[config.mk]
export PLATFORM = asap7
export DESIGN_NAME = card_match_controller
export DESIGN_NICKNAME = d
export VERILOG_FILES = /design/src/rtl/card_match_controller.sv
export SDC_FILE = /design/constraint.sdc
export NUM_CORES = 1
export LEC_CHECK = 0
export ABC_AREA = 1
export BUFFER_PORTS_ARGS = -buffer_cell BUFx2_ASAP7_75t_R
export CORE_AREA = 2.5 2.5 22.2 22.4
export CORNER = BC
export CTS_BUF_LIST = BUFx8_ASAP7_75t_R
export CTS_CLUSTER_SIZE = 28
export DETAILED_ROUTE_END_ITERATION = 12
export DIE_AREA = 0 0 24.7 24.9
export HOLD_SLACK_MARGIN = 12.0
export PLACE_DENSITY = 0.66
export SKIP_LAST_GASP = 1
export SLEW_MARGIN = 25
export SYNTH_ARGS = -nofsm -noshare
export SYNTH_HDL_FRONTEND = slang
export SYNTH_SLANG_ARGS = --single-unit
[constraint.sdc]
# times in ps, capacitances in fF
create_clock -name clk -period 370 [get_ports clk]
set_input_delay 18.5 -clock clk [delete_from_list [all_inputs] [get_ports clk]]
set_output_delay 18.5 -clock clk [all_outputs]
set_load 5 [all_outputs]
[src/rtl/card_match_controller.sv]
// Two-player memory-card game sequencer for a 4x4 board: owns card state, cursor,
// turn, scores and the reveal/turn timers that pace each move.
module card_match_controller #(
    parameter int N_CARDS     = 16,
    parameter int SHOW_CYCLES = 50_000_000,
    parameter int TURN_CYCLES = 750_000_000
) (
    input  logic                   clk,
    input  logic                   rst,
    input  logic                   start,
    input  logic                   btn_next,
    input  logic                   btn_sel,
    input  logic [3*N_CARDS-1:0]   deck_sym,
    output logic [3*N_CARDS-1:0]   card_sym,
    output logic [3:0]             cursor,
    output logic [N_CARDS-1:0]     face_up,
    output logic [N_CARDS-1:0]     matched,
    output logic                   player,
    output logic [3:0]             score0,
    output logic [3:0]             score1,
    output logic                   game_over,
    output logic [1:0]             winner,
    output logic [2:0]             state
);
    localparam int TW = $clog2(TURN_CYCLES + 1);
    localparam int SW = $clog2(SHOW_CYCLES + 1);

    typedef enum logic [2:0] {
        S_IDLE    = 3'd0,
        S_PICK1   = 3'd1,
        S_PICK2   = 3'd2,
        S_SHOW    = 3'd3,
        S_RESOLVE = 3'd4,
        S_DONE    = 3'd5
    } state_t;

    state_t               r_state;
    logic [3*N_CARDS-1:0] r_card_sym;
    logic [3:0]           r_cursor, r_pick_a, r_pick_b;
    logic [N_CARDS-1:0]   r_face_up, r_matched;
    logic                 r_player, r_game_over;
    logic [3:0]           r_score0, r_score1;
    logic [1:0]           r_winner;
    logic [TW-1:0]        r_turn_cnt;
    logic [SW-1:0]        r_show_cnt;

    logic [2:0]           w_syms [N_CARDS];
    logic                 w_sel_ok, w_timeout, w_match, w_done;
    logic [N_CARDS-1:0]   w_cur_mask, w_pair_mask;
    logic [3:0]           w_s0_nxt, w_s1_nxt;
    logic [4:0]           w_sum;

    for (genvar g = 0; g < N_CARDS; g++) begin : g_sym
        assign w_syms[g] = r_card_sym[3*g +: 3];
    end

    assign w_cur_mask  = N_CARDS'(1) << r_cursor;
    assign w_pair_mask = (N_CARDS'(1) << r_pick_a) | (N_CARDS'(1) << r_pick_b);
    assign w_sel_ok    = btn_sel && !r_face_up[r_cursor] && !r_matched[r_cursor];
    assign w_timeout   = (r_turn_cnt == TW'(TURN_CYCLES - 1));
    assign w_match     = (w_syms[r_pick_a] == w_syms[r_pick_b]);
    // Scores saturate at 8 so a malformed deck can never wrap them.
    assign w_s0_nxt    = (w_match && !r_player && r_score0 < 4'd8) ? r_score0 + 4'd1 : r_score0;
    assign w_s1_nxt    = (w_match &&  r_player && r_score1 < 4'd8) ? r_score1 + 4'd1 : r_score1;
    assign w_sum       = {1'b0, w_s0_nxt} + {1'b0, w_s1_nxt};
    assign w_done      = (w_sum == 5'd8);

    always_ff @(posedge clk) begin
        if (rst) begin
            r_state     <= S_IDLE;
            r_card_sym  <= '0;
            r_cursor    <= '0;
            r_pick_a    <= '0;
            r_pick_b    <= '0;
            r_face_up   <= '0;
            r_matched   <= '0;
            r_player    <= 1'b0;
            r_game_over <= 1'b0;
            r_score0    <= '0;
            r_score1    <= '0;
            r_winner    <= '0;
            r_turn_cnt  <= '0;
            r_show_cnt  <= '0;
        end else begin
            case (r_state)
                S_IDLE, S_DONE: begin
                    if (start) begin
                        r_card_sym  <= deck_sym;
                        r_face_up   <= '0;
                        r_matched   <= '0;
                        r_score0    <= '0;
                        r_score1    <= '0;
                        r_cursor    <= '0;
                        r_player    <= 1'b0;
                        r_winner    <= '0;
                        r_game_over <= 1'b0;
                        r_turn_cnt  <= '0;
                        r_state     <= S_PICK1;
                    end
                end
                S_PICK1, S_PICK2: begin
                    if (btn_next)
                        r_cursor <= r_cursor + 4'd1;
                    // Timeout beats a same-cycle select; face-up cards are never matched ones.
                    if (w_timeout) begin
                        r_face_up  <= '0;
                        r_player   <= ~r_player;
                        r_turn_cnt <= '0;
                        r_state    <= S_PICK1;
                    end else begin
                        r_turn_cnt <= r_turn_cnt + TW'(1);
                        if (w_sel_ok) begin
                            r_face_up <= r_face_up | w_cur_mask;
                            if (r_state == S_PICK1) begin
                                r_pick_a <= r_cursor;
                                r_state  <= S_PICK2;
                            end else begin
                                r_pick_b   <= r_cursor;
                                r_show_cnt <= SW'(SHOW_CYCLES - 1);
                                r_state    <= S_SHOW;
                            end
                        end
                    end
                end
                S_SHOW: begin
                    if (r_show_cnt == '0)
                        r_state <= S_RESOLVE;
                    else
                        r_show_cnt <= r_show_cnt - SW'(1);
                end
                S_RESOLVE: begin
                    r_face_up <= r_face_up & ~w_pair_mask;
                    r_score0  <= w_s0_nxt;
                    r_score1  <= w_s1_nxt;
                    if (w_match)
                        r_matched <= r_matched | w_pair_mask;
                    else
                        r_player <= ~r_player;
                    if (w_done) begin
                        r_game_over <= 1'b1;
                        r_winner    <= (w_s0_nxt > w_s1_nxt) ? 2'd1 :
                                       (w_s1_nxt > w_s0_nxt) ? 2'd2 : 2'd3;
                        r_state     <= S_DONE;
                    end else begin
                        r_turn_cnt <= '0;
                        r_state    <= S_PICK1;
                    end
                end
                default: r_state <= S_IDLE;
            endcase
        end
    end

    assign card_sym  = r_card_sym;
    assign cursor    = r_cursor;
    assign face_up   = r_face_up;
    assign matched   = r_matched;
    assign player    = r_player;
    assign score0    = r_score0;
    assign score1    = r_score1;
    assign game_over = r_game_over;
    assign winner    = r_winner;
    assign state     = r_state;
endmodule

* Yosys cells after proc, flatten, opt, wreduce, memory -nomap -nowiden
Index checks and enable logic that the tools add are counted.
** Storage, ports and cells
- Register bits after elaboration :: 163
- Logic and storage cells :: 140
- Output and inout port bits :: 99
- Input bits :: 53
** Cells by class
- Bitwise logic cells :: 10
- Add/subtract/negate cells :: 6
- Equal/unequal tests :: 21
- Shift operators :: 3
- Multiplexer cells :: 50
- Reductions and logical operators :: 29
- $lt $le $gt $ge :: 7
** Operator list (count)
- 2-to-1 mux 26 bit :: 4
- 2-to-1 mux 30 bit :: 3
- case mux 30 bit (3 select lines) :: 1
- 2-to-1 mux 16 bit :: 4
- case mux 26 bit (2 select lines) :: 1
- bitwise OR 16 bit :: 3
- case mux 16 bit (3 select lines) :: 1
- << shifter 1 x 4 -> 16 bit, first input constant :: 3
- case mux 16 bit (2 select lines) :: 1
- adder 30 x 1 -> 30 bit, second input constant :: 1
- equality test 30 bit, second input constant :: 1
- 2-to-1 mux 3 bit :: 9
- logical NOT 26 bit :: 1
- subtractor 26 x 1 -> 26 bit, second input constant :: 1
- binary-select mux 3 bit (select 4 bit) :: 2
- inequality test 2 bit, second input constant :: 12
- case mux 4 bit (2 select lines) :: 3
- AND reduction 3 bit :: 6
- bitwise AND 16 bit :: 1
- 2-to-1 mux 4 bit :: 4
- NOT 16 bit :: 1
- adder 4 x 1 -> 4 bit, second input constant :: 3
- case mux 3 bit (4 select lines) :: 1
- AND reduction 4 bit :: 3
- other kinds (27) :: 56

* Logic depth before layout (Yosys ltp)
Gate-level depths: netlist of the first run.
- Depth in word-level cells :: 13
- Depth in mapped cells :: 21
- Depth with buffers taken out :: 21

* Worst setup path before layout of the first run
No wires, ideal clock.
- Path type :: register to register
- Start point :: reg r_pick_a[0]
- End point :: reg r_turn_cnt[20]
- Period minus slack after synthesis :: 365.8 ps
- Data required time :: 358.4 ps
- Arrival :: 354.2 ps
- Library setup time :: 11.6 ps
- Path buffers :: 2
- Cell stages (with the launch flop) :: 19
- Setup slack :: 4.2 ps
- Cells stage by stage :: DFFHQNx1 INVx3 BUFx3 NAND2x1 AO21x1 AOI21x1 OAI21x1 NAND2x1 XNOR2x2 NAND3x1 XOR2x2 XOR2x1 INVx1 OAI21x1 NAND3x1 NOR2x2 BUFx6f OAI21x1 AOI21x1
** Between the ends
- Word-level cells in the longest chain between the ends :: 12
- Elaborated cells on any way between the ends :: 15
- Classes of those cells :: add/sub (1); eq/ne (3); mux (5); bitwise (1); reduce/logical (5)
** Ends and longest elaborated chain
- start, declared :: RTL line 39 : logic [3:0] r_cursor, r_pick_a, r_pick_b;
- start signal, assigned :: RTL line 115 : r_pick_a <= r_cursor;
- NOT 4 -> 5 bit (implied by the code) (*) :: RTL line 61 : assign w_match = (w_syms[r_pick_a] == w_syms[r_pick_b]);
- binary-select mux 3 bit (select 4 bit) (*) :: RTL line 61
- 2-to-1 mux 3 bit (implied by the code) (*) (2 in series) :: RTL line 61
- equality test 3 bit (*) :: RTL line 61
- logical AND 1 bit (on tied branches) (2 in series) :: RTL line 63, 64
- 2-to-1 mux 4 bit (on tied branches) :: RTL line 63, 64
- adder 4 x 4 -> 5 bit (*) :: RTL line 65 : assign w_sum = {1'b0, w_s0_nxt} + {1'b0, w_s1_nxt};
- equality test 5 x 4 -> 1 bit (*) :: RTL line 66 : assign w_done = (w_sum == 5'd8);
- inequality test 2 bit (no source line) (*)
- AND reduction 3 bit (no source line) (*)
- end signal, assigned :: RTL line 111 : r_turn_cnt <= r_turn_cnt + TW'(1);
- end, declared :: RTL line 44 : logic [TW-1:0] r_turn_cnt;
Every way passes the cells marked *; elsewhere a longest branch is shown, timed or not. The select of a mux whose other input is x is not followed.
A chain may end at the register's enable or synchronous reset.

* Worst setup path in the final report of the first run
- Start point :: reg r_pick_a[0]
- End point :: reg r_turn_cnt[29]
The elaborated chain is that of the path after synthesis.

==> impl_metrics.toml, run 1 <==
[run_status]
status = "finished, violations left"
violations = "negative setup slack"

[detailed_routing]
via_per_inst = 7.06
ant_nets = 0
drtIter0Drc = 268
drt-pass1-iter-count = 4
vias = 12600
wl_um = 4020
post-route-drc-count = 0
wire_per_inst_um = 2.26

[clock_tree]
cts_root_buffer = "BUFx8"
cts_made_buffers = 17
clkSinkCount = 163
worstSkewPairLatency_ps = 51
h-tree-depth = 4
cts.clk_slew.worst_paths_ps = 15
clock_path_buffers = 2
cts_tree = "done"

[sta]
max_slew_margin_pct = 31.0
worst_pin_slew_ps = 221
setup_viol = 26
rsz0062_at_grt = "true"
whs_ps = 14.2
min_period_over_period_pct = 102
drv_slew = 0
max_freq_ghz = 2.65
fin_crit_ps = 378
hold_viol = 0
skew_ps = 4.97
layout_setup_ws_ps = -8.01

[synthesis]
async_flop_share_pct = 0
synth_fp_nets = 1350
synth_fa_ha_area_share_pct = 0
ys_seq_elements = 163
syn_avg_cell_area_um2 = 0.117
yosys-top-cells-area = "DFFHQNx1 31%, OA21x2 12%, OAI21x1 8.3%, NOR2x1 7.5%, AOI21x1 7.1%"
ys_warn_count = 1
yosysSeqAreaShare_pct = 31.2
synth_flop_cell = "DFFHQNx1"
synth_compound_area_share_pct = 35.7
synth_comb_area_leader = "compound AO/OA/AOI/OAI gates"
yosys.area_share.simple_pct = 21.3
synthesis.area_um2 = 152
synth.top_cell.area_share_pct = 31.2
synth_cells = 1297
synthXorXnorAreaFrac_pct = 2.11
yosys.area.top_type = "DFFHQNx1"
synth.distinct_cells = 36

[layout]
area_growth_pct = 21.6
fillerInstances = 1919
fin_area_um2 = 185
antenna_cells = 0
nNetsFinal = 1676
fin_util_pct = 48.5
drive_gt1_share_pct = 42.7
fin_cells = 1780

[global_routing]
grt_overflow_total = 0
grt_max_degree = 49
grt_pass1_wl_um = 6120
grt_usage_pct = 7.67
grt_pass1_vias = 11600

[die]
core_area_um2 = 382
num_rows = 72
die_height_um = 24.9
die_x_um = 24.7
start_util_pct = 39.9
die_area_um2 = 615
io-pin-count = 152

[power]
vdd_drop_max_mv = 5.25
cellLeakagePower_uw = 0.126
finalPower_uw = 3410
cellPowerDensity_nw_per_um2 = 18400

[worst_setup_path]
cp_slowest_cell = "DFFHQNx2"
criticalPathCategory = "flop to flop"
crit_arrival_ps = 422
crit_chain = "BUFx10, NOR2x1, OAI21x1, AOI21x1, OAI21x1, NAND2x1, XOR2x2, NOR2x2, NAND3x1, BUFx3, OAI21x1, XNOR2x2, NOR2x1, NOR2x1, NAND3x2, NOR2x2, BUFx6f, OAI21x1, AOI21x1"
ff2ff_setup_slack_ps = -8
slowest_delay_ps = 50
worstPathMaxFanout = 15
r2r-end = "r_turn_cnt[29]"
critPathCaptureType = "flop"
r2r_start = "r_pick_a[0]"
critical_path_required_ps = 414
crit_top_cell = "OAI21x1"
cp-start-kind = "flop"
r2r_cells = 19

[run]
drv_cap = 0

[min_path]
hp-class = "input pin to flop"
hold_start = "start"
hold_depth = 5
min_to = "winner[1]"

[placement]
dpl.hpwl_um = 2980
dp.cells = 1586
gp_congestion = 0.580
placed_cell_area_um2 = 168
portBuffers = 151
==> routing by layer <==
metal / vias to the layer above / wire, µm / track usage (%)
M4: 130 / 363 / 2.49
M5: 0 / 139 / 1.97
M3: 634 / 2020 / 16.3
M2: 6818 / 1490 / 16.3
M7: - / 0 / 0
M1: 4985 / - / -
M6: 0 / 0 / 0
==> stage by stage <==
| step | setup TNS (ps) | worst slack, ps |
|---|---|---|
| 2_1_floorplan | 0 | 4.16 |
| 3_3_place_gp | 0 | 3.40 |
| 3_5_place_dp | -0.300 | -0.300 |
| 4_1_cts | -0.00180 | -0.00180 |
| 5_1_grt | -430 | -16.7 |
| 6_report | -91.2 | -8.01 |
==> layout by cell type, fill, tap and decap left out, drive strengths merged, types with 38 or more instances in the layout <==
master	instances
NAND2	81
NOR2	138
OA21	177
BUF	397
AND2	52
AO21	74
AND3	38
INV	205
DFFHQN	163
OAI21	108
AOI21	93
==> critical path, delay by kind of cell, from the launching register on <==
family          cells  cell delay [ps]
flops               1               50
buf+inv             3               63
compound gates      6               68
simple gates        8              117
xor+xnor            2               56
==> cell usage after synthesis (2+ instances only) <==
library cell / n
BUFx6f: 9
AOI221x1: 2
BUFx3: 8
XOR2x2: 14
AO32x1: 28
AND4x1: 6
AND3x1: 36
INVx3: 3
OA211x2: 14
INVx1: 186
NOR2x1: 131
OR5x1: 4
NOR2x2: 7
INVx2: 3
AND3x2: 2
AND2x2: 50
AND2x4: 2
AOI22x1: 8
BUFx4f: 2
NAND2x1: 80
AOI21x1: 93
AND5x1: 9
OR4x1: 3
OA21x2: 177
AO21x1: 74
DFFHQNx1: 163
XNOR2x2: 5
BUFx2: 51
OR3x1: 2
NAND3x1: 12
OAI21x1: 108
==> power by group <==
part	internal (µW)	switching [µW]	leakage, µW
clock network	245	258	0.00341
registers	841	101	0.0268
logic	819	1140	0.0956
==> worst max-delay path by stage <==
stage                           start              to  slack [ps]  cells after the start
final                     r_pick_a[0]  r_turn_cnt[29]          -8                     19
after CTS                 r_pick_a[0]   r_turn_cnt[6]      -0.002                     17
after global placement    r_pick_a[0]   r_turn_cnt[6]           3                     18
after floorplan           r_pick_a[0]  r_turn_cnt[20]           4                     18
after detailed placement  r_pick_a[0]   r_turn_cnt[6]        -0.3                     18
after global routing      r_pick_a[0]  r_turn_cnt[25]         -17                     20
==> timing repair <==
item,4_1_cts,5_1_grt
gates resized for setup,3,20
hold buffers,146,0
endpoints found under the hold margin,51,0
setup buffers,1,12
cloned,0,3
pin swaps,0,15
setup endpoints to repair,10,39
==> cell families after synthesis <==
family | count (synthesis)
AOI/OAI and AO/OA | 504
and+or+nand+nor | 347
buffers and inverters | 263
DFF | 163
xor gates and xnor gates | 20
==> final cells by class <==
cell class	instances	area (µm²)	share of cell area, %
multi-input combinational	871	91.0	49.1
sequential	163	47.6	25.7
timing repair buffer	378	29.9	16.1
inverter	192	8.56	4.62
tap	144	4.20	2.27
clock buffer	19	3.32	1.79
clock inverter	13	0.846	0.456
==> registers in the layout, indices dropped and copies added (netlist names), 2 cells and up <==
signal	count
card_sym	48
r_pick_a	4
face_up	16
score1	4
winner	2
cursor	4
score0	4
state	3
r_turn_cnt	30
r_pick_b	4
matched	16
r_show_cnt	26
No activity file was read; power rests on OpenSTA's default activity.
==> inputs of run 2 (changes only) <==
Settings changed: SETUP_SLACK_MARGIN set to 40.0.
==> impl_metrics.toml, run 2 (synthesized netlist as in run 1, its figures left out) <==
[worst_setup_path]
critPathCaptureType = "flop"
crit_chain = "INVx3, BUFx12f, NOR2x1, OAI21x1, AOI21x1, OAI21x1, NAND2x1, XOR2x2, NOR2x2, BUFx6f, NAND3x2, XOR2x2, XOR2x1, INVx1, OAI21x1, NAND3x2, NOR2x2, BUFx12f, OAI21x1, AOI21x1"
worstPathMaxFanout = 18
cp-start-kind = "flop"
critical_path_required_ps = 415
r2r_start = "r_pick_a[0]"
crit_top_cell = "OAI21x1"
crit_arrival_ps = 423
criticalPathCategory = "flop to flop"
slowest_delay_ps = 51
crit_path_start = "r_pick_a[0]"
cp_slowest_cell = "DFFHQNx2"

[power]
finalPower_uw = 3550
vdd_drop_max_mv = 5.46
cellLeakagePower_uw = 0.128
cellPowerDensity_nw_per_um2 = 18900

[die]
die_x_um = 24.7
die_height_um = 24.9
io-pin-count = 152
core_area_um2 = 382
num_rows = 72
start_util_pct = 39.9
die_area_um2 = 615

[clock_tree]
cts_made_buffers = 17
cts.clk_slew.worst_paths_ps = 17
clock_path_buffers = 2
clkSinkCount = 163
cts_root_buffer = "BUFx8"
cts_tree = "done"
worstSkewPairLatency_ps = 52
h-tree-depth = 4

[detailed_routing]
wire_per_inst_um = 2.25
vias = 12600
via_per_inst = 7.08
ant_nets = 0
post-route-drc-count = 0
drtIter0Drc = 152
drt-pass1-iter-count = 4
wl_um = 4010

[sta]
drv_slew = 0
min_period_over_period_pct = 102
worst_pin_slew_ps = 139
skew_ps = 4.87
rsz0062_at_grt = "true"
setup_viol = 31
hold_viol = 0
max_slew_margin_pct = 56.5
layout_setup_ws_ps = -8.85
max_freq_ghz = 2.64
fin_crit_ps = 379

[global_routing]
grt_max_degree = 54
grt_pass1_wl_um = 6120
grt_pass1_vias = 11600
grt_overflow_total = 0
grt_usage_pct = 7.68

[placement]
dpl.hpwl_um = 2930
placed_cell_area_um2 = 169
gp_congestion = 0.568
portBuffers = 151

[layout]
multi_input_area_um2 = 91.8
final_common_cell = "BUFx2"
area_growth_pct = 23.1
seq_area_um2 = 47.6
antenna_cells = 0
fillerInstances = 1957
largest_register_ffs = 48
nNetsFinal = 1680
drive_gt1_share_pct = 44.0
fin_area_um2 = 188
final_cell_mix = "301 x BUFx2, 182 x INVx1, 177 x OA21x2, 158 x DFFHQNx1, 121 x NOR2x1"

[run_status]
violations = "negative setup slack"
status = "finished, violations left"

[min_path]
hp-class = "input pin to flop"
hold_start = "deck_sym[6]"

[run]
drv_cap = 0
run 2: what timing repair did:
action | in CTS | in global routing
setup buffers | 5 | 15
endpoints found under the hold margin | 55 | 0
gates resized for setup | 12 | 12
endpoints found under the setup margin | 45 | 48
pin swaps | 2 | 11
hold buffers | 150 | 0
cloned | 1 | 0
run 2: layout make-up:
class                      count  share of cell area (%)
clock buffer                  19                    1.77
clock inverter                13                   0.770
inverter                     192                    4.63
multi-input combinational    871                    49.0
sequential                   163                    25.4
tap                          144                    2.24
timing repair buffer         382                    16.2
run 2: power breakdown:
group          switching, µW  total, µW  internal [µW]
logic                   1180       2070            889
clock network            283        539            256
registers                100        941            841
run 2: worst max-delay path, delay by kind of cell (launching register included):
kind / cells / cell delay [ps]
AOI/OAI and AO/OA: 6 / 75
xor gates and xnor gates: 3 / 78
buffers and inverters: 5 / 78
DFF: 1 / 51
and+or+nand+nor: 6 / 73
run 2: final timing paths:
path,endpoint,slack (ps),cells after the start
setup reg to reg,r_turn_cnt[20],-9,20
hold / removal,card_sym[6],17,5
setup / recovery,r_turn_cnt[20],-9,20
hold reg to reg,game_over,37,1
run 2: per-layer routing:
metal	vias to the layer above	routed length, µm	track usage (%)
M3	648	2010	16.3
M5	0	174	2.32
M7	-	0	0
M4	131	336	2.22
M2	6852	1490	16.3
M1	4991	-	-
M6	0	0	0
run 2: through the flow:
step	util, %	setup TNS (ps)	instances	hold WS [ps]	setup WS (ps)
6_report	49.1	-175	1784	17.1	-8.85
5_1_grt	49.1	-535	1784	14.0	-19.2
4_1_cts	48.5	-92.3	1769	12.7	-4.56
3_5_place_dp	44.1	-150	1581	35.7	-8.42
3_3_place_gp	44.1	-55.3	1581	35.6	-6.12
2_1_floorplan	-	0	1297	24.1	7.98
==> inputs of run 3 (changes only) <==
Settings changed: PLACE_DENSITY 0.66 to 0.58.
==> impl_metrics.toml, run 3 (synthesized netlist as in run 1, its figures left out) <==
[run_status]
status = "finished, violations left"
violations = "negative setup slack"

[worst_setup_path]
ff2ff_setup_slack_ps = -5
worstPathMaxFanout = 13
r2r_cells = 18
critical_path_required_ps = 406
r2r-end = "r_turn_cnt[22]"
endpoint = "r_turn_cnt[22]"
crit_arrival_ps = 411
r2r_start = "r_pick_a[0]"
cp-start-kind = "flop"
critPathCaptureType = "flop"
crit_path_start = "r_pick_a[0]"
criticalPathCategory = "flop to flop"

[placement]
gp_congestion = 0.558
placed_cell_area_um2 = 169
portBuffers = 151
dpl.hpwl_um = 3000
dp.cells = 1585

[power]
cellLeakagePower_uw = 0.129
finalPower_uw = 3520
vdd_drop_max_mv = 4.95
cellPowerDensity_nw_per_um2 = 18700

[detailed_routing]
via_per_inst = 6.94
post-route-drc-count = 0
wl_um = 4120
drtIter0Drc = 194
vias = 12500
wire_per_inst_um = 2.29
drt-pass1-iter-count = 4
ant_nets = 0

[sta]
worst_pin_slew_ps = 203
max_freq_ghz = 2.67
hold_viol = 0
rsz0062_at_grt = "true"
skew_ps = 3.97
drv_slew = 0
max_slew_margin_pct = 36.6
fin_crit_ps = 375
min_period_over_period_pct = 101
layout_setup_ws_ps = -4.92
setup_viol = 30

[clock_tree]
clkSinkCount = 163
cts.clk_slew.worst_paths_ps = 14
cts_root_buffer = "BUFx8"
cts_made_buffers = 17
clock_path_buffers = 2
h-tree-depth = 4
cts_tree = "done"
worstSkewPairLatency_ps = 51

[die]
start_util_pct = 39.9
die_x_um = 24.7
die_area_um2 = 615
io-pin-count = 152
num_rows = 72
die_height_um = 24.9
core_area_um2 = 382

[layout]
fin_cells = 1800
antenna_cells = 0
final_common_cell = "BUFx2"
largest_register_ffs = 48
nNetsFinal = 1696
drive_gt1_share_pct = 44.7
final_cell_mix = "310 x BUFx2, 180 x INVx1, 177 x OA21x2, 159 x DFFHQNx1, 121 x NOR2x1"
area_growth_pct = 24.0
fin_area_um2 = 189

[global_routing]
grt_overflow_total = 0
grt_usage_pct = 7.98
grt_max_degree = 57
grt_pass1_wl_um = 6290
grt_pass1_vias = 11700

[min_path]
hp-class = "input pin to flop"

[run]
drv_cap = 0
-- run 3: changes by cell type in the layout (fill, tap and decap cells not counted), sizes merged --
| cell | change |
|---|---|
| BUF | +15 |
| INV | +1 |
-- run 3: area by class of cell --
type                    count  area (µm²)
clock buffers              18        3.15
clock inverters            14        1.27
fillers                  2062         193
inverters                 192        8.70
multi-input cells         871        92.0
flip-flops and latches    163        47.6
well taps                 144        4.20
repair buffers            398        32.1
-- run 3: timing repair --
action / in CTS / in global routing
setup endpoints to repair: 49 / 56
cloned: 4 / 3
pin swaps: 5 / 14
hold buffers: 159 / 0
setup buffers: 8 / 9
hold endpoints to repair: 52 / 0
resized for setup: 25 / 13
-- run 3: worst max-delay path, stage by stage, from the launching register on --
cell and delay [ps]:
DFFHQNx2 52, BUFx10 25, NOR2x1 13, OAI21x1 9
AOI21x1 12, OAI21x1 9, NAND2x1 15, XOR2x2 28
NOR2x2 17, BUFx6f 18, NAND3x2 11, XOR2x2 30
XOR2x2 27, AND2x4 17, NAND3x2 10, NOR2x2 17
BUFx3 22, OAI21x1 9, AOI21x1 9
-- run 3: layer usage --
metal	wire length (µm)	vias to the layer above	GRT usage, %
M4	299	121	2.20
M1	-	5021	-
M6	0	0	0
M5	148	0	2.22
M7	0	-	0
M2	1640	6805	17.8
M3	2030	537	16.4
-- run 3: report_power, final --
| group | total (µW) | switching (µW) | internal [µW] |
|---|---|---|---|
| clock network | 507 | 268 | 239 |
| registers | 943 | 101 | 842 |
| logic | 2070 | 1180 | 891 |
| total | 3520 | 1550 | 1970 |
-- run 3: worst min-delay path by stage --
stage,start,to,cells after the start
after global routing,deck_sym[35],card_sym[35],5
after floorplan,deck_sym[46],card_sym[46],1
after global placement,deck_sym[0],card_sym[0],2
after CTS,deck_sym[24],card_sym[24],5
final,start,winner[1],5
after detailed placement,deck_sym[14],card_sym[14],2
-- run 3: stage by stage --
stage / util, % / TNS, ps / setup WS [ps] / hold slack [ps]
floorplan: - / 0 / 7.98 / 24.1
global placement: 44.3 / 0 / 2.97 / 35.7
detailed placement: 44.3 / -6.98 / -1.23 / 35.7
CTS: 49.0 / -1.21 / -0.681 / 12.0
global route: 49.4 / -420 / -15.4 / 13.0
finish: 49.4 / -99.7 / -4.92 / 16.1
